## config.mk

```make
export PLATFORM = asap7
export DESIGN_NAME = regfile_wb_arbiter
export DESIGN_NICKNAME = d
export VERILOG_FILES = /design/src/rtl/regfile_wb_arbiter.sv
export SDC_FILE = /design/constraint.sdc
export NUM_CORES = 1
export LEC_CHECK = 0
export BUFFER_PORTS_ARGS = -buffer_cell BUFx2_ASAP7_75t_R
export CAP_MARGIN = 15
export CORE_MARGIN = 1
export CORE_UTILIZATION = 50
export CORNER = TC
export CTS_CLUSTER_SIZE = 16
export DETAILED_ROUTE_END_ITERATION = 8
export GPL_ROUTABILITY_DRIVEN = 0
export PLACE_DENSITY = 0.84
export RECOVER_POWER = 25
export REMOVE_ABC_BUFFERS = 1
export SYNTH_ARGS = -nofsm -noshare
export SYNTH_HDL_FRONTEND = slang
export SYNTH_SLANG_ARGS = --single-unit
```

## constraint.sdc

```tcl
# times in ps, capacitances in fF
create_clock -name clk -period 880 [get_ports clk]
set_input_delay 132 -clock clk [delete_from_list [all_inputs] [get_ports clk]]
set_output_delay 132 -clock clk [all_outputs]
set_load 0.5 [all_outputs]
```

## src/rtl/regfile_wb_arbiter.sv

```systemverilog
// Round-robin arbiter sharing the regfile write port between ALU and LSU,
// with a registered write stage and a per-register busy scoreboard.
module regfile_wb_arbiter #(
    parameter int XLEN = 32,
    parameter int AW   = 5,
    parameter int CNTW = 16
) (
    input  logic            clk,
    input  logic            reset,
    input  logic            stall,
    input  logic            alu_valid,
    output logic            alu_ready,
    input  logic [AW-1:0]   alu_rd,
    input  logic [XLEN-1:0] alu_data,
    input  logic            lsu_valid,
    output logic            lsu_ready,
    input  logic [AW-1:0]   lsu_rd,
    input  logic [XLEN-1:0] lsu_data,
    input  logic            issue_valid,
    input  logic [AW-1:0]   issue_rd,
    input  logic [AW-1:0]   ra1,
    input  logic [AW-1:0]   ra2,
    output logic            rs1_busy,
    output logic            rs2_busy,
    output logic            we,
    output logic [AW-1:0]   wa,
    output logic [XLEN-1:0] wdata,
    output logic [CNTW-1:0] conflict_cnt
);

    localparam int NREG = 1 << AW;

    typedef enum logic {GR_ALU, GR_LSU} grant_t;

    grant_t          last_q;
    grant_t          last_d;
    logic [NREG-1:0] busy;
    logic            alu_xfer;
    logic            lsu_xfer;
    logic            conflict;

    assign conflict = alu_valid && lsu_valid && !stall;

    always_comb begin
        alu_ready = 1'b0;
        lsu_ready = 1'b0;
        last_d    = last_q;
        if (!stall) begin
            if (alu_valid && lsu_valid) begin
                alu_ready = (last_q == GR_LSU);
                lsu_ready = (last_q == GR_ALU);
            end else begin
                alu_ready = alu_valid;
                lsu_ready = lsu_valid;
            end
        end
        if (alu_ready && alu_valid) begin
            last_d = GR_ALU;
        end else if (lsu_ready && lsu_valid) begin
            last_d = GR_LSU;
        end
    end

    assign alu_xfer = alu_valid && alu_ready;
    assign lsu_xfer = lsu_valid && lsu_ready;

    always_ff @(posedge clk or posedge reset) begin
        if (reset) begin
            last_q <= GR_LSU;
        end else begin
            last_q <= last_d;
        end
    end

    always_ff @(posedge clk or posedge reset) begin
        if (reset) begin
            we    <= 1'b0;
            wa    <= '0;
            wdata <= '0;
        end else if (alu_xfer) begin
            we    <= (alu_rd != '0);
            wa    <= alu_rd;
            wdata <= alu_data;
        end else if (lsu_xfer) begin
            we    <= (lsu_rd != '0);
            wa    <= lsu_rd;
            wdata <= lsu_data;
        end else begin
            we    <= 1'b0;
        end
    end

    // Clear first so a same-edge issue to the same register keeps it busy.
    always_ff @(posedge clk or posedge reset) begin
        if (reset) begin
            busy <= '0;
        end else begin
            if (we && (wa != '0)) begin
                busy[wa] <= 1'b0;
            end
            if (issue_valid && (issue_rd != '0)) begin
                busy[issue_rd] <= 1'b1;
            end
        end
    end

    assign rs1_busy = (ra1 != '0) && busy[ra1];
    assign rs2_busy = (ra2 != '0) && busy[ra2];

    always_ff @(posedge clk or posedge reset) begin
        if (reset) begin
            conflict_cnt <= '0;
        end else if (conflict && (conflict_cnt != {CNTW{1'b1}})) begin
            conflict_cnt <= conflict_cnt + 1'b1;
        end
    end

endmodule
```

== Word level (Yosys, flattened, before mapping) ==
Index checks and enable logic that the tools add are counted.

* Register bits after elaboration: 87
* Word-level logic and storage cells: 59
* Input bits: 95
* Output and inout port bits: 58

* $lt $le $gt $ge: 6
* Equal/unequal tests: 1
* Multiplexer cells: 22
* Reductions and logical operators: 19
* Bitwise gates (word level): 4
* Add/subtract/negate cells: 1

{| class="wikitable"
|+ Operators with widths
! cell !! count
|-
| 32-bit two-way mux || 4
|-
| 32-bit AND || 1
|-
| 32-bit inverter || 1
|-
| 32-bit bitwise OR || 1
|-
| 5-bit nonzero test || 6
|-
| 5-bit by 6-bit < comparator with 1-bit output, second input constant || 4
|-
| 16-bit by 1-bit adder with 16-bit output, second input constant || 1
|-
| 16-bit != test, second input constant || 1
|-
| 1-bit two-way mux || 12
|-
| 1-bit logical AND || 11
|-
| 1-bit binary-select mux with 5-bit select || 2
|-
| 1-bit demux with 5-bit select || 2
|-
| 5-bit by 1-bit greater-or-equal comparator with 1-bit output, second input constant || 2
|-
| 5-bit two-way mux || 2
|-
| 2-bit nonzero test || 1
|-
| 1-bit zero test || 1
|-
| 1-bit inverter || 1
|}

== Longest topological paths before layout ==
Gate-level depths: netlist (run 1).

* Depth in word-level cells: 9
* Gate-level depth with buffers: 7
* Depth with buffers taken out: 5

== Least setup slack after synthesis (run 1) ==
Ideal clock, no wire load.

* Kind: input -> output
* Start: in ra2[0]
* End: out rs2_busy
* Slack: 432.2 ps
* Required time: 748.0 ps
* Arrival time: 315.8 ps
* Cell stages on the path: 6
* Cell sequence: BUFx3 > BUFx2 > OA211x2 > OR3x1 > OA211x2 > OA31x2

* Cells in the longest elaborated chain, start to end: 3

{| class="wikitable"
|+ RTL lines
! element !! line !! RTL
|-
| start: declaration || 22 || <nowiki>input logic [AW-1:0] ra2,</nowiki>
|-
| 1-bit binary-select mux with 5-bit select || 108 || <nowiki>assign rs2_busy = (ra2 != '0) && busy[ra2];</nowiki>
|-
| 1-bit two-way mux (not written as such) || 108 ||
|-
| 1-bit logical AND * || 108 ||
|-
| end: declaration || 24 || <nowiki>output logic rs2_busy,</nowiki>
|}

Every way passes the cells marked *; elsewhere a longest branch is shown, timed or not. The select of a mux whose other input is x is not followed.

== Worst setup path in the final report (run 1) ==
Ends and elaborated chain as after synthesis.

==> out/qor.yml, run 1 <==
pwr:
  p_leak_uw: 0.0616
  net-switching-power_uw: 129
  worst_ir_drop_vdd_mv: 1.13
  sw_frac_of_total_pct: 34.2
  power.density_nw_per_um2: 4020
  clock_group_share_of_total_power_pct: 18.7
  cellInternalPower_uw: 247
  seq_power_share_pct: 46.7
  comb_power_share_pct: 34.6
setup_path:
  crit_start: "ra2[0]"
  critPathArrivalTime_ps: 358
  worstReg2RegEnd: "wdata[22]$_DFFE_PP0P_"
  r2r_cells: 5
  critical_path_class: "primary input to output pin"
  register_to_register_setup_slack_ps: 536
  critical_path.startpoint_type: "primary input"
  required_ps: 748
  critical_path.reg2reg.startpoint: "last_q$_DFFE_PP1P_"
  crit_path_end_kind: "output pin"
  crit_path_max_fanout: 19
  critical_path.endpoint: "rs2_busy"
floorplanning:
  floorplan.io_pins: 153
  die-height_microns: 14.4
  initial_core_util_pct: 51.3
  core_sq_um: 150
  chipWidth_microns: 14.4
  rows: 45
  die-area_sq_um: 207
detailed_routing:
  routed_wl_microns: 1660
  vias: 6094
  via_per_inst: 6.74
  dr.pass1.iters: 4
  drt.antenna.violating_nets: 0
  drc_errors: 0
  drt_first_iter_violations: 189
  routed_wire_length_per_instance_microns: 1.83
clock_tree:
  cts_setup_buffers: 0
  cts_htree_levels: 3
  cts_tree: "built"
  cts_resized: 0
  cts_max_path_buffers: 2
  clkLatencyLatePin_ps: 63
  cts_sinks: 86
  clk_transition_reported_paths_ps: 24
  postCtsHoldBufs: 0
  cell_at_the_root_of_the_clock_tree: "BUFx4_ASAP7_75t_R"
  cts-buffers-inserted: 9
sta:
  finalHoldViolCount: 0
  rsz0062_at_grt: "no"
  fin_crit_ps: 490
  max_slew.worst_pin.slew_ps: 308
  finalSetupViolations: 0
  report.final.slew_viol_count: 0
  fin_worst_hold_slack_ps: 57.4
  max_clock_freq_ghz: 2.04
  worst_case_headroom_to_the_max_slew_limit_pct: 3.77
  fin_tns_setup_ps: 0
  post-route-period-util_pct: 55.6
  fin_worst_skew_ps: 3.66
grt:
  grt_pass1_vias: 5620
  wire_length_of_the_first_global_routing_pass_microns: 2680
  grt_start_max_net_pins: 76
  gr_util_all_layers_pct: 9.83
  grt-ovfl-total: 0
layout:
  insertedDiodeCount: 0
  final_cell_mix: "155 x BUFx2_ASAP7_75t_R, 135 x INVx1_ASAP7_75t_R, 86 x DFFASRHQNx1_ASAP7_75t_R, 86 x TIEHIx1_ASAP7_75t_R, 64 x OA211x2_ASAP7_75t_R"
  finalNetCount: 905
  fillers: 808
  layout_commonest_cell: "BUFx2_ASAP7_75t_R"
  drive_above_1_share_pct: 32.7
  area.growth.synth_to_final_pct: 22.1
synth:
  avgSynthCellArea_sq_um: 0.130
  yosys_warnings: 1
  mappedNetlistArea_sq_um: 76.7
  synth_area_leader_cell: "DFFASRHQNx1_ASAP7_75t_R"
  ys_seq_elements: 86
  netlist-cell-type-count: 33
  ys_seq_area_share_pct: 42.5
  post_synth_inst_count: 591
  synth_top_area_share_pct: 42.5
  synth_top_cells_by_area: "DFFASRHQNx1_ASAP7_75t_R 43%, OA211x2_ASAP7_75t_R 9.7%, INVx1_ASAP7_75t_R 7.7%"
job:
  timing.max_cap.violations: 0
placed_design:
  hpwl_microns: 1320
  buffer_ports.inserted: 152
min_path:
  worstHoldPathType: "register to register"
  hold-path-cell-count: 1
outcome:
  status: "complete, no violations"
==> critical path, stage by stage <==
cell and delay [ps]:
BUFx2_ASAP7_75t_R 40, INVx1_ASAP7_75t_R 40, OA211x2_ASAP7_75t_R 51, OR3x1_ASAP7_75t_R 30, AND3x1_ASAP7_75t_R 18, OA31x2_ASAP7_75t_R 23, BUFx2_ASAP7_75t_R 19
==> synth_stat cells (all sizes together) <==
cell,number
AO22,1
NAND2,62
NOR3,1
AND2,13
OR5,6
BUF,32
NOR2,4
OA31,1
OR3,28
AND4,7
TIEHI,1
AO221,1
AO32,4
INV,135
AND3,12
AO21,32
AOI221,2
AOI21,38
OA211,64
OAI22,1
XNOR2,11
OR4,12
OR2,1
OA21,5
OAI21,31
DFFASRHQN,86
==> sequential cells by signal, summed over array words and instances (netlist names) <==
name,cells
busy,31
conflict_cnt,16
last_q,1
wa,5
wdata,32
we,1
==> logic make-up after synthesis <==
logic type / share of synthesized area (%)
compound gates: 26.5
other cells: 0.0570
buf+inv: 10.9
xor+xnor: 2.43
flops: 42.5
simple gates: 17.6
==> power by group through the flow <==
| stage | clock network, uW | logic [uW] | registers, uW |
|---|---|---|---|
| finish | 70.5 | 130 | 175 |
| global route | 74.3 | 137 | 178 |
| CTS | 70.7 | 130 | 175 |
| detailed placement | 0 | 130 | 178 |
| global placement | 0 | 128 | 178 |
| floorplan | 0 | 96.7 | 173 |
==> stage by stage <==
| step | std cells | setup WS (ps) | total power (uW) | util (%) | cell area, sq um |
|---|---|---|---|---|---|
| after floorplan | 644 | 326 | 270 | - | 77.9 |
| after global placement | 889 | 396 | 307 | 61.5 | 91.9 |
| after detailed placement | 889 | 394 | 308 | 61.5 | 91.9 |
| after CTS | 904 | 393 | 376 | 62.6 | 93.6 |
| after global routing | 904 | 384 | 389 | 62.6 | 93.6 |
| final | 904 | 390 | 376 | 62.6 | 93.6 |
==> cell type report <==
type	instances	area [sq um]	share of cell area (%)
inverter	135	5.90	6.31
timing repair buffer	155	11.3	12.1
tap	90	2.62	2.80
clock buffer	15	1.69	1.81
sequential	86	32.6	34.8
tie	86	3.76	4.02
multi-input combinational	337	35.7	38.1
==> worst min-delay path by stage <==
stage / start / end / slack (ps)
after global routing: wdata[13]$_DFFE_PP0P_ / wdata[13]$_DFFE_PP0P_ / 59
after detailed placement: wdata[25]$_DFFE_PP0P_ / wdata[25]$_DFFE_PP0P_ / 58
after global placement: wdata[28]$_DFFE_PP0P_ / wdata[28]$_DFFE_PP0P_ / 58
after CTS: wdata[14]$_DFFE_PP0P_ / wdata[14]$_DFFE_PP0P_ / 58
after floorplan: busy[2]$_DFF_PP0_ / busy[2]$_DFF_PP0_ / 56
final: wdata[4]$_DFFE_PP0P_ / wdata[4]$_DFFE_PP0P_ / 57
==> per-layer routing <==
layer / GRT usage [%] / up-vias / routed length [microns]
M7: 0 / - / 0
M3: 18.7 / 516 / 776
M2: 21.5 / 3182 / 560
M1: - / 2309 / -
M6: 0 / 0 / 0
M5: 3.51 / 0 / 81
M4: 4.77 / 87 / 237
No activity file was read; power rests on OpenSTA's default activity.
==> run 2, diff against run 1 <==
==> constraint.sdc (replaced) <==
# times in ps, capacitances in fF
create_clock -name clk -period 470 [get_ports clk]
set_input_delay 70.5 -clock clk [delete_from_list [all_inputs] [get_ports clk]]
set_output_delay 70.5 -clock clk [all_outputs]
set_load 0.5 [all_outputs]
==> out/qor.yml, run 2 (synthesis gave the netlist of run 1 again) <==
outcome:
  status: "complete, no violations"
layout:
  layout_commonest_cell: "BUFx2_ASAP7_75t_R"
  largest_register_ff_count: 32
  drive_above_1_share_pct: 32.8
  finalNetCount: 906
  multiInputGateArea_sq_um: 35.7
  fillers: 792
  reg.largest.list: "wdata x32, busy x31, conflict_cnt x16"
  area.growth.synth_to_final_pct: 22.5
  final_cell_mix: "153 x BUFx2_ASAP7_75t_R, 135 x INVx1_ASAP7_75t_R, 86 x DFFASRHQNx1_ASAP7_75t_R, 86 x TIEHIx1_ASAP7_75t_R, 64 x OA211x2_ASAP7_75t_R"
  insertedDiodeCount: 0
  largest-register: "wdata"
  sequential_cell_area_sq_um: 32.6
setup_path:
  crit_start: "last_q$_DFFE_PP1P_"
  crit_path_max_fanout: 17
  slowest_cell_on_the_critical_path: "OR3x1_ASAP7_75t_R"
  critical_path.reg2reg.startpoint: "conflict_cnt[8]$_DFFE_PP0P_"
  register_to_register_setup_slack_ps: 136
  crit_path_end_kind: "output pin"
  cp_cell_sequence: "AND2x2 -> OR3x1 -> INVx1 -> BUFx2"
  critical_path.startpoint_type: "register"
  critical_path.max_stage_delay_ps: 79
  r2r_cells: 5
  critPathArrivalTime_ps: 307
  required_ps: 400
  critical_path_class: "register to output pin"
  worstReg2RegEnd: "conflict_cnt[11]$_DFFE_PP0P_"
clock_tree:
  cts_resized: 0
  cts_sinks: 86
  postCtsHoldBufs: 0
  clkLatencyLatePin_ps: 66
  cts_setup_buffers: 0
  clk_transition_reported_paths_ps: 27
  cts_max_path_buffers: 2
  cts_htree_levels: 3
  cts_tree: "built"
  cts-buffers-inserted: 9
  cell_at_the_root_of_the_clock_tree: "BUFx4_ASAP7_75t_R"
pwr:
  power.density_nw_per_um2: 7570
  worst_ir_drop_vdd_mv: 2.12
  p_leak_uw: 0.0622
sta:
  post-route-period-util_pct: 80.3
  fin_worst_hold_slack_ps: 29.1
  finalHoldViolCount: 0
  fin_worst_skew_ps: 4.79
  worst_case_headroom_to_the_max_slew_limit_pct: 3.44
  finalSetupViolations: 0
  fin_crit_ps: 378
  fin_tns_setup_ps: 0
  rsz0062_at_grt: "no"
  report.final.slew_viol_count: 0
  max_clock_freq_ghz: 2.65
  max_slew.worst_pin.slew_ps: 309
floorplanning:
  core_sq_um: 150
  die-height_microns: 14.4
  floorplan.io_pins: 153
  chipWidth_microns: 14.4
  initial_core_util_pct: 51.3
  rows: 45
  die-area_sq_um: 207
detailed_routing:
  drc_errors: 0
  drt.antenna.violating_nets: 0
  dr.pass1.iters: 4
  drt_first_iter_violations: 176
  via_per_inst: 6.78
  vias: 6145
  routed_wl_microns: 1660
  routed_wire_length_per_instance_microns: 1.83
min_path:
  worst_hold_path.endpoint: "busy[30]$_DFF_PP0_"
  hold-path-cell-count: 2
  worstHoldPathType: "primary input to register"
  worst_hold_startpoint: "issue_rd[1]"
placed_design:
  hpwl_microns: 1320
  buffer_ports.inserted: 152
grt:
  gr_util_all_layers_pct: 9.77
  wire_length_of_the_first_global_routing_pass_microns: 2660
  grt_pass1_vias: 5587
  grt_start_max_net_pins: 51
  grt-ovfl-total: 0
job:
  timing.max_cap.violations: 0
## run 2: cell types whose count changed in the layout (fill, tap and decap cells not counted), sizes merged
cell / change
BUF: -2
INV: +4
## run 2: area by class of cell
class                   count  area share (%)
clock buffers              12            1.60
clock inverters             4           0.342
inverters                 135            6.29
multi-input cells         337            38.0
flip-flops and latches     86            34.7
well taps                  90            2.79
tie cells                  86            4.00
repair buffers            156            12.3
## run 2: worst max-delay path: cells and delay by family (launching register included)
family | cells | cell delay, ps
buf+inv | 2 | 56
simple gates | 2 | 110
flops | 1 | 75
## run 2: power by group
part           switching, uW  internal [uW]  total (uW)
combinational            114            129         243
clock                   75.6           63.1         139
sequential              58.4            271         329
total                    248            462         711
## run 2: metrics by stage
step | cells | power, uW | setup slack, ps | utilization, % | area [sq um]
2_1_floorplan | 644 | 505 | 28.8 | - | 77.9
3_3_place_gp | 890 | 574 | 109 | 61.6 | 92.2
3_5_place_dp | 890 | 577 | 107 | 61.6 | 92.2
4_1_cts | 906 | 710 | 95.3 | 62.8 | 94.0
5_1_grt | 906 | 735 | 82.0 | 62.8 | 93.9
6_report | 906 | 711 | 92.5 | 62.8 | 93.9
## run 2: worst max path at each step
stage	end	slack, ps	cells after the start
after floorplan	wa[0]$_DFFE_PP0P_	29	4
after global placement	rs2_busy	109	7
after detailed placement	rs2_busy	107	7
after CTS	alu_ready	95	4
after global routing	alu_ready	82	4
final	alu_ready	92	4
## run 2: layer usage
layer / wire, microns / vias up / track usage, %
M7: 0 / - / 0
M1: - / 2313 / -
M6: 0 / 0 / 0
M2: 577 / 3226 / 22.8
M5: 94 / 0 / 3.79
M3: 751 / 505 / 17.6
M4: 236 / 101 / 4.32
==> run 3, diff against run 2 <==
--- a/config.mk
+++ b/config.mk
@@ -5,6 +5,7 @@
 export SDC_FILE = /design/constraint.sdc
 export NUM_CORES = 1
 export LEC_CHECK = 0
+export ABC_AREA = 1
 export BUFFER_PORTS_ARGS = -buffer_cell BUFx2_ASAP7_75t_R
 export CAP_MARGIN = 15
 export CORE_MARGIN = 1
@@ -13,7 +14,7 @@
 export CTS_CLUSTER_SIZE = 16
 export DETAILED_ROUTE_END_ITERATION = 8
 export GPL_ROUTABILITY_DRIVEN = 0
-export PLACE_DENSITY = 0.84
+export PLACE_DENSITY = 0.86
 export RECOVER_POWER = 25
 export REMOVE_ABC_BUFFERS = 1
 export SYNTH_ARGS = -nofsm -noshare
==> constraint.sdc (replaced) <==
# times in ps, capacitances in fF
create_clock -name clk -period 305 [get_ports clk]
set_input_delay 45.75 -clock clk [delete_from_list [all_inputs] [get_ports clk]]
set_output_delay 45.75 -clock clk [all_outputs]
set_load 0.5 [all_outputs]
==> out/qor.yml, run 3 <==
placed_design:
  placement_setup_slack_ps: 32.1
  placed_area_sq_um: 98.2
  buffer_ports.inserted: 152
  hpwl_microns: 1480
detailed_routing:
  detail_route.wirelength.m2_microns: 636
  drt.antenna.violating_nets: 0
  drt_first_iter_violations: 151
  routed_wire_length_per_instance_microns: 1.91
  drc_errors: 0
  via_per_inst: 6.64
  dr.pass1.iters: 4
  wl_m4_microns: 312
  vias: 6458
  detailroute.wirelength.m3_microns: 858
  routed_wl_microns: 1860
synth:
  avgSynthCellArea_sq_um: 0.129
  synth_top_cells_by_area: "DFFASRHQNx1_ASAP7_75t_R 40%, AO21x1_ASAP7_75t_R 7.9%, OAI21x1_ASAP7_75t_R 6.9%"
  synth_compound_gate_area_share_pct: 28.0
  yosys_warnings: 1
  post_synth_inst_count: 629
  ys_seq_elements: 86
  synth_area_leader_cell: "DFFASRHQNx1_ASAP7_75t_R"
  netlist-cell-type-count: 34
  synth_top_area_share_pct: 40.1
  ys_seq_area_share_pct: 40.1
  synthAdderAreaFrac_pct: 0
  post_synth_and_or_nand_nor_area_fraction_pct: 20.7
  synthTopCellsByCount: "113 x INVx1_ASAP7_75t_R, 86 x DFFASRHQNx1_ASAP7_75t_R, 73 x AO21x1_ASAP7_75t_R"
  synth_comb_area_leader: "compound AO/OA/AOI/OAI gates"
  dominantRegCellSynth: "DFFASRHQNx1_ASAP7_75t_R"
  async_flop_share_pct: 100
  post_synthesis_xor_xnor_area_fraction_pct: 2.56
  synthMostInstantiatedCell: "INVx1_ASAP7_75t_R"
  mappedNetlistArea_sq_um: 81.3
sta:
  post-route-period-util_pct: 100
  max_clock_freq_ghz: 3.27
  finalWorstSetupSlack_ps: -0.442
  max_slew.worst_pin.slew_ps: 219
  fin_tns_setup_ps: -0.442
  fin_crit_ps: 305
  rsz0062_at_grt: "yes"
  finalHoldViolCount: 0
  report.final.slew_viol_count: 0
  finalSetupViolations: 1
  fin_worst_skew_ps: 5.25
  worst_case_headroom_to_the_max_slew_limit_pct: 31.5
layout:
  final_cell_area_sq_um: 101
  finalNetCount: 971
  drive_above_1_share_pct: 35.1
  largest_register_ff_count: 32
  final_cell_mix: "152 x BUFx2_ASAP7_75t_R, 111 x INVx1_ASAP7_75t_R, 86 x DFFASRHQNx1_ASAP7_75t_R, 86 x TIEHIx1_ASAP7_75t_R, 73 x AO21x1_ASAP7_75t_R"
  largest-register: "wdata"
  reg.largest.list: "wdata x32, busy x31, conflict_cnt x16"
  layout_commonest_cell: "BUFx2_ASAP7_75t_R"
  insertedDiodeCount: 0
  area.growth.synth_to_final_pct: 23.9
clock_tree:
  cts-buffers-inserted: 9
  cts_tree: "built"
  cts_htree_levels: 3
  cell_at_the_root_of_the_clock_tree: "BUFx4_ASAP7_75t_R"
  clkLatencyLatePin_ps: 65
  clk_transition_reported_paths_ps: 28
  cts_sinks: 86
  postCtsHoldBufs: 0
  cts_max_path_buffers: 2
grt:
  grt_pass1_vias: 5902
  grt_start_max_net_pins: 44
  wire_length_of_the_first_global_routing_pass_microns: 2900
  gr_util_all_layers_pct: 10.5
  grt-ovfl-total: 0
setup_path:
  critical_path.endpoint: "alu_ready"
  critical_path_class: "register to output pin"
  crit_path_max_fanout: 43
  critPathArrivalTime_ps: 260
  required_ps: 259
  critical_path.reg2reg.startpoint: "last_q$_DFFE_PP1P_"
  r2r_cells: 6
  worstReg2RegEnd: "wdata[29]$_DFFE_PP0P_"
  crit_path_end_kind: "output pin"
  crit_start: "last_q$_DFFE_PP1P_"
  critical_path.startpoint_type: "register"
  register_to_register_setup_slack_ps: 26
min_path:
  worstHoldPathType: "primary input to register"
outcome:
  status: "finished, violations left"
  failing_checks: "negative setup slack"
pwr:
  total_power_uw: 1220
  p_leak_uw: 0.0682
  power.density_nw_per_um2: 12100
  worst_ir_drop_vdd_mv: 3.35
floorplanning:
  die-area_sq_um: 218
  rows: 46
  core_sq_um: 158
  die-height_microns: 14.8
  initial_core_util_pct: 51.6
  chipWidth_microns: 14.8
  floorplan.io_pins: 153
job:
  timing.max_cap.violations: 0
## run 3: cell count changes after synthesis, moves of 17 or more
cell,delta
NOR2x1_ASAP7_75t_R,+43
OAI21x1_ASAP7_75t_R,+17
AOI21x1_ASAP7_75t_R,-20
AO22x2_ASAP7_75t_R,+30
OR3x1_ASAP7_75t_R,-23
OA211x2_ASAP7_75t_R,-64
INVx1_ASAP7_75t_R,-22
OR2x2_ASAP7_75t_R,+31
AO21x1_ASAP7_75t_R,+41
## run 3: cell type report
cell class                      instances  area (sq um)
Fill cell                             827          56.8
Multi-Input combinational cell        404          41.8
Sequential cell                        86          32.6
Timing Repair Buffer                  173          13.2
Inverter                              116          5.16
Tie cell                               86          3.76
Tap cell                               92          2.68
Clock buffer                           11          1.17
Clock inverter                          5         0.408
## run 3: report_power, final
part,switching [uW],total [uW],internal [uW],leakage [uW]
combinational,264,528,264,0.0514
clock,116,191,74.7,0.00184
sequential,69.1,497,428,0.0150
## run 3: what timing repair did
item                                    4_1_cts  5_1_grt
cloned                                        0        1
setup buffers                                 2        8
pin swaps                                     0        8
endpoints found under the setup margin        3        4
gates resized for setup                       2        6
endpoints found under the hold margin         0        0
## run 3: logic make-up (layout without fill, tap and decap cells)
kind of cell / count (synthesis) / after routing
flip-flops: 86 / 86
AO/OA/AOI/OAI: 205 / 205
buffers and inverters: 138 / 305
other: 1 / 86
XOR/XNOR: 13 / 13
AND/OR/NAND/NOR: 186 / 186
## run 3: through the flow
| step | util (%) | std cells | hold WS, ps |
|---|---|---|---|
| detailed placement | 62.3 | 946 | 55.9 |
| floorplan | - | 692 | 53.7 |
| CTS | 63.4 | 964 | 4.41 |
| global placement | 62.3 | 946 | 55.0 |
| global route | 63.9 | 973 | 4.68 |
| finish | 63.9 | 973 | 9.07 |
## run 3: how the worst min path moves through the flow
stage | start | slack [ps] | end | cells after the start
floorplan | conflict_cnt[15]$_DFFE_PP0P_ | 54 | conflict_cnt[15]$_DFFE_PP0P_ | 1
detailed placement | conflict_cnt[15]$_DFFE_PP0P_ | 56 | conflict_cnt[15]$_DFFE_PP0P_ | 1
global placement | conflict_cnt[15]$_DFFE_PP0P_ | 55 | conflict_cnt[15]$_DFFE_PP0P_ | 1
global route | issue_rd[1] | 5 | busy[31]$_DFF_PP0_ | 2
finish | issue_rd[1] | 9 | busy[30]$_DFF_PP0_ | 2
CTS | reset | 4 | wdata[27]$_DFFE_PP0P_ | 2
## run 3: critical path, cell delays in order, from the launching register on
cell,delay (ps)
DFFASRHQNx1_ASAP7_75t_R,66
AO21x2_ASAP7_75t_R,34
INVx3_ASAP7_75t_R,13
BUFx10_ASAP7_75t_R,28
BUFx3_ASAP7_75t_R,31
## run 3: metal layers
| layer | global-route usage (%) | share of wire [%] | vias up |
|---|---|---|---|
| M1 | - | - | 2459 |
| M2 | 23.5 | 34 | 3427 |
| M3 | 19.5 | 46 | 503 |
| M4 | 6.17 | 17 | 69 |
| M5 | 2.49 | 3.0 | 0 |
| M6 | 0 | 0 | 0 |
| M7 | 0 | 0 | - |
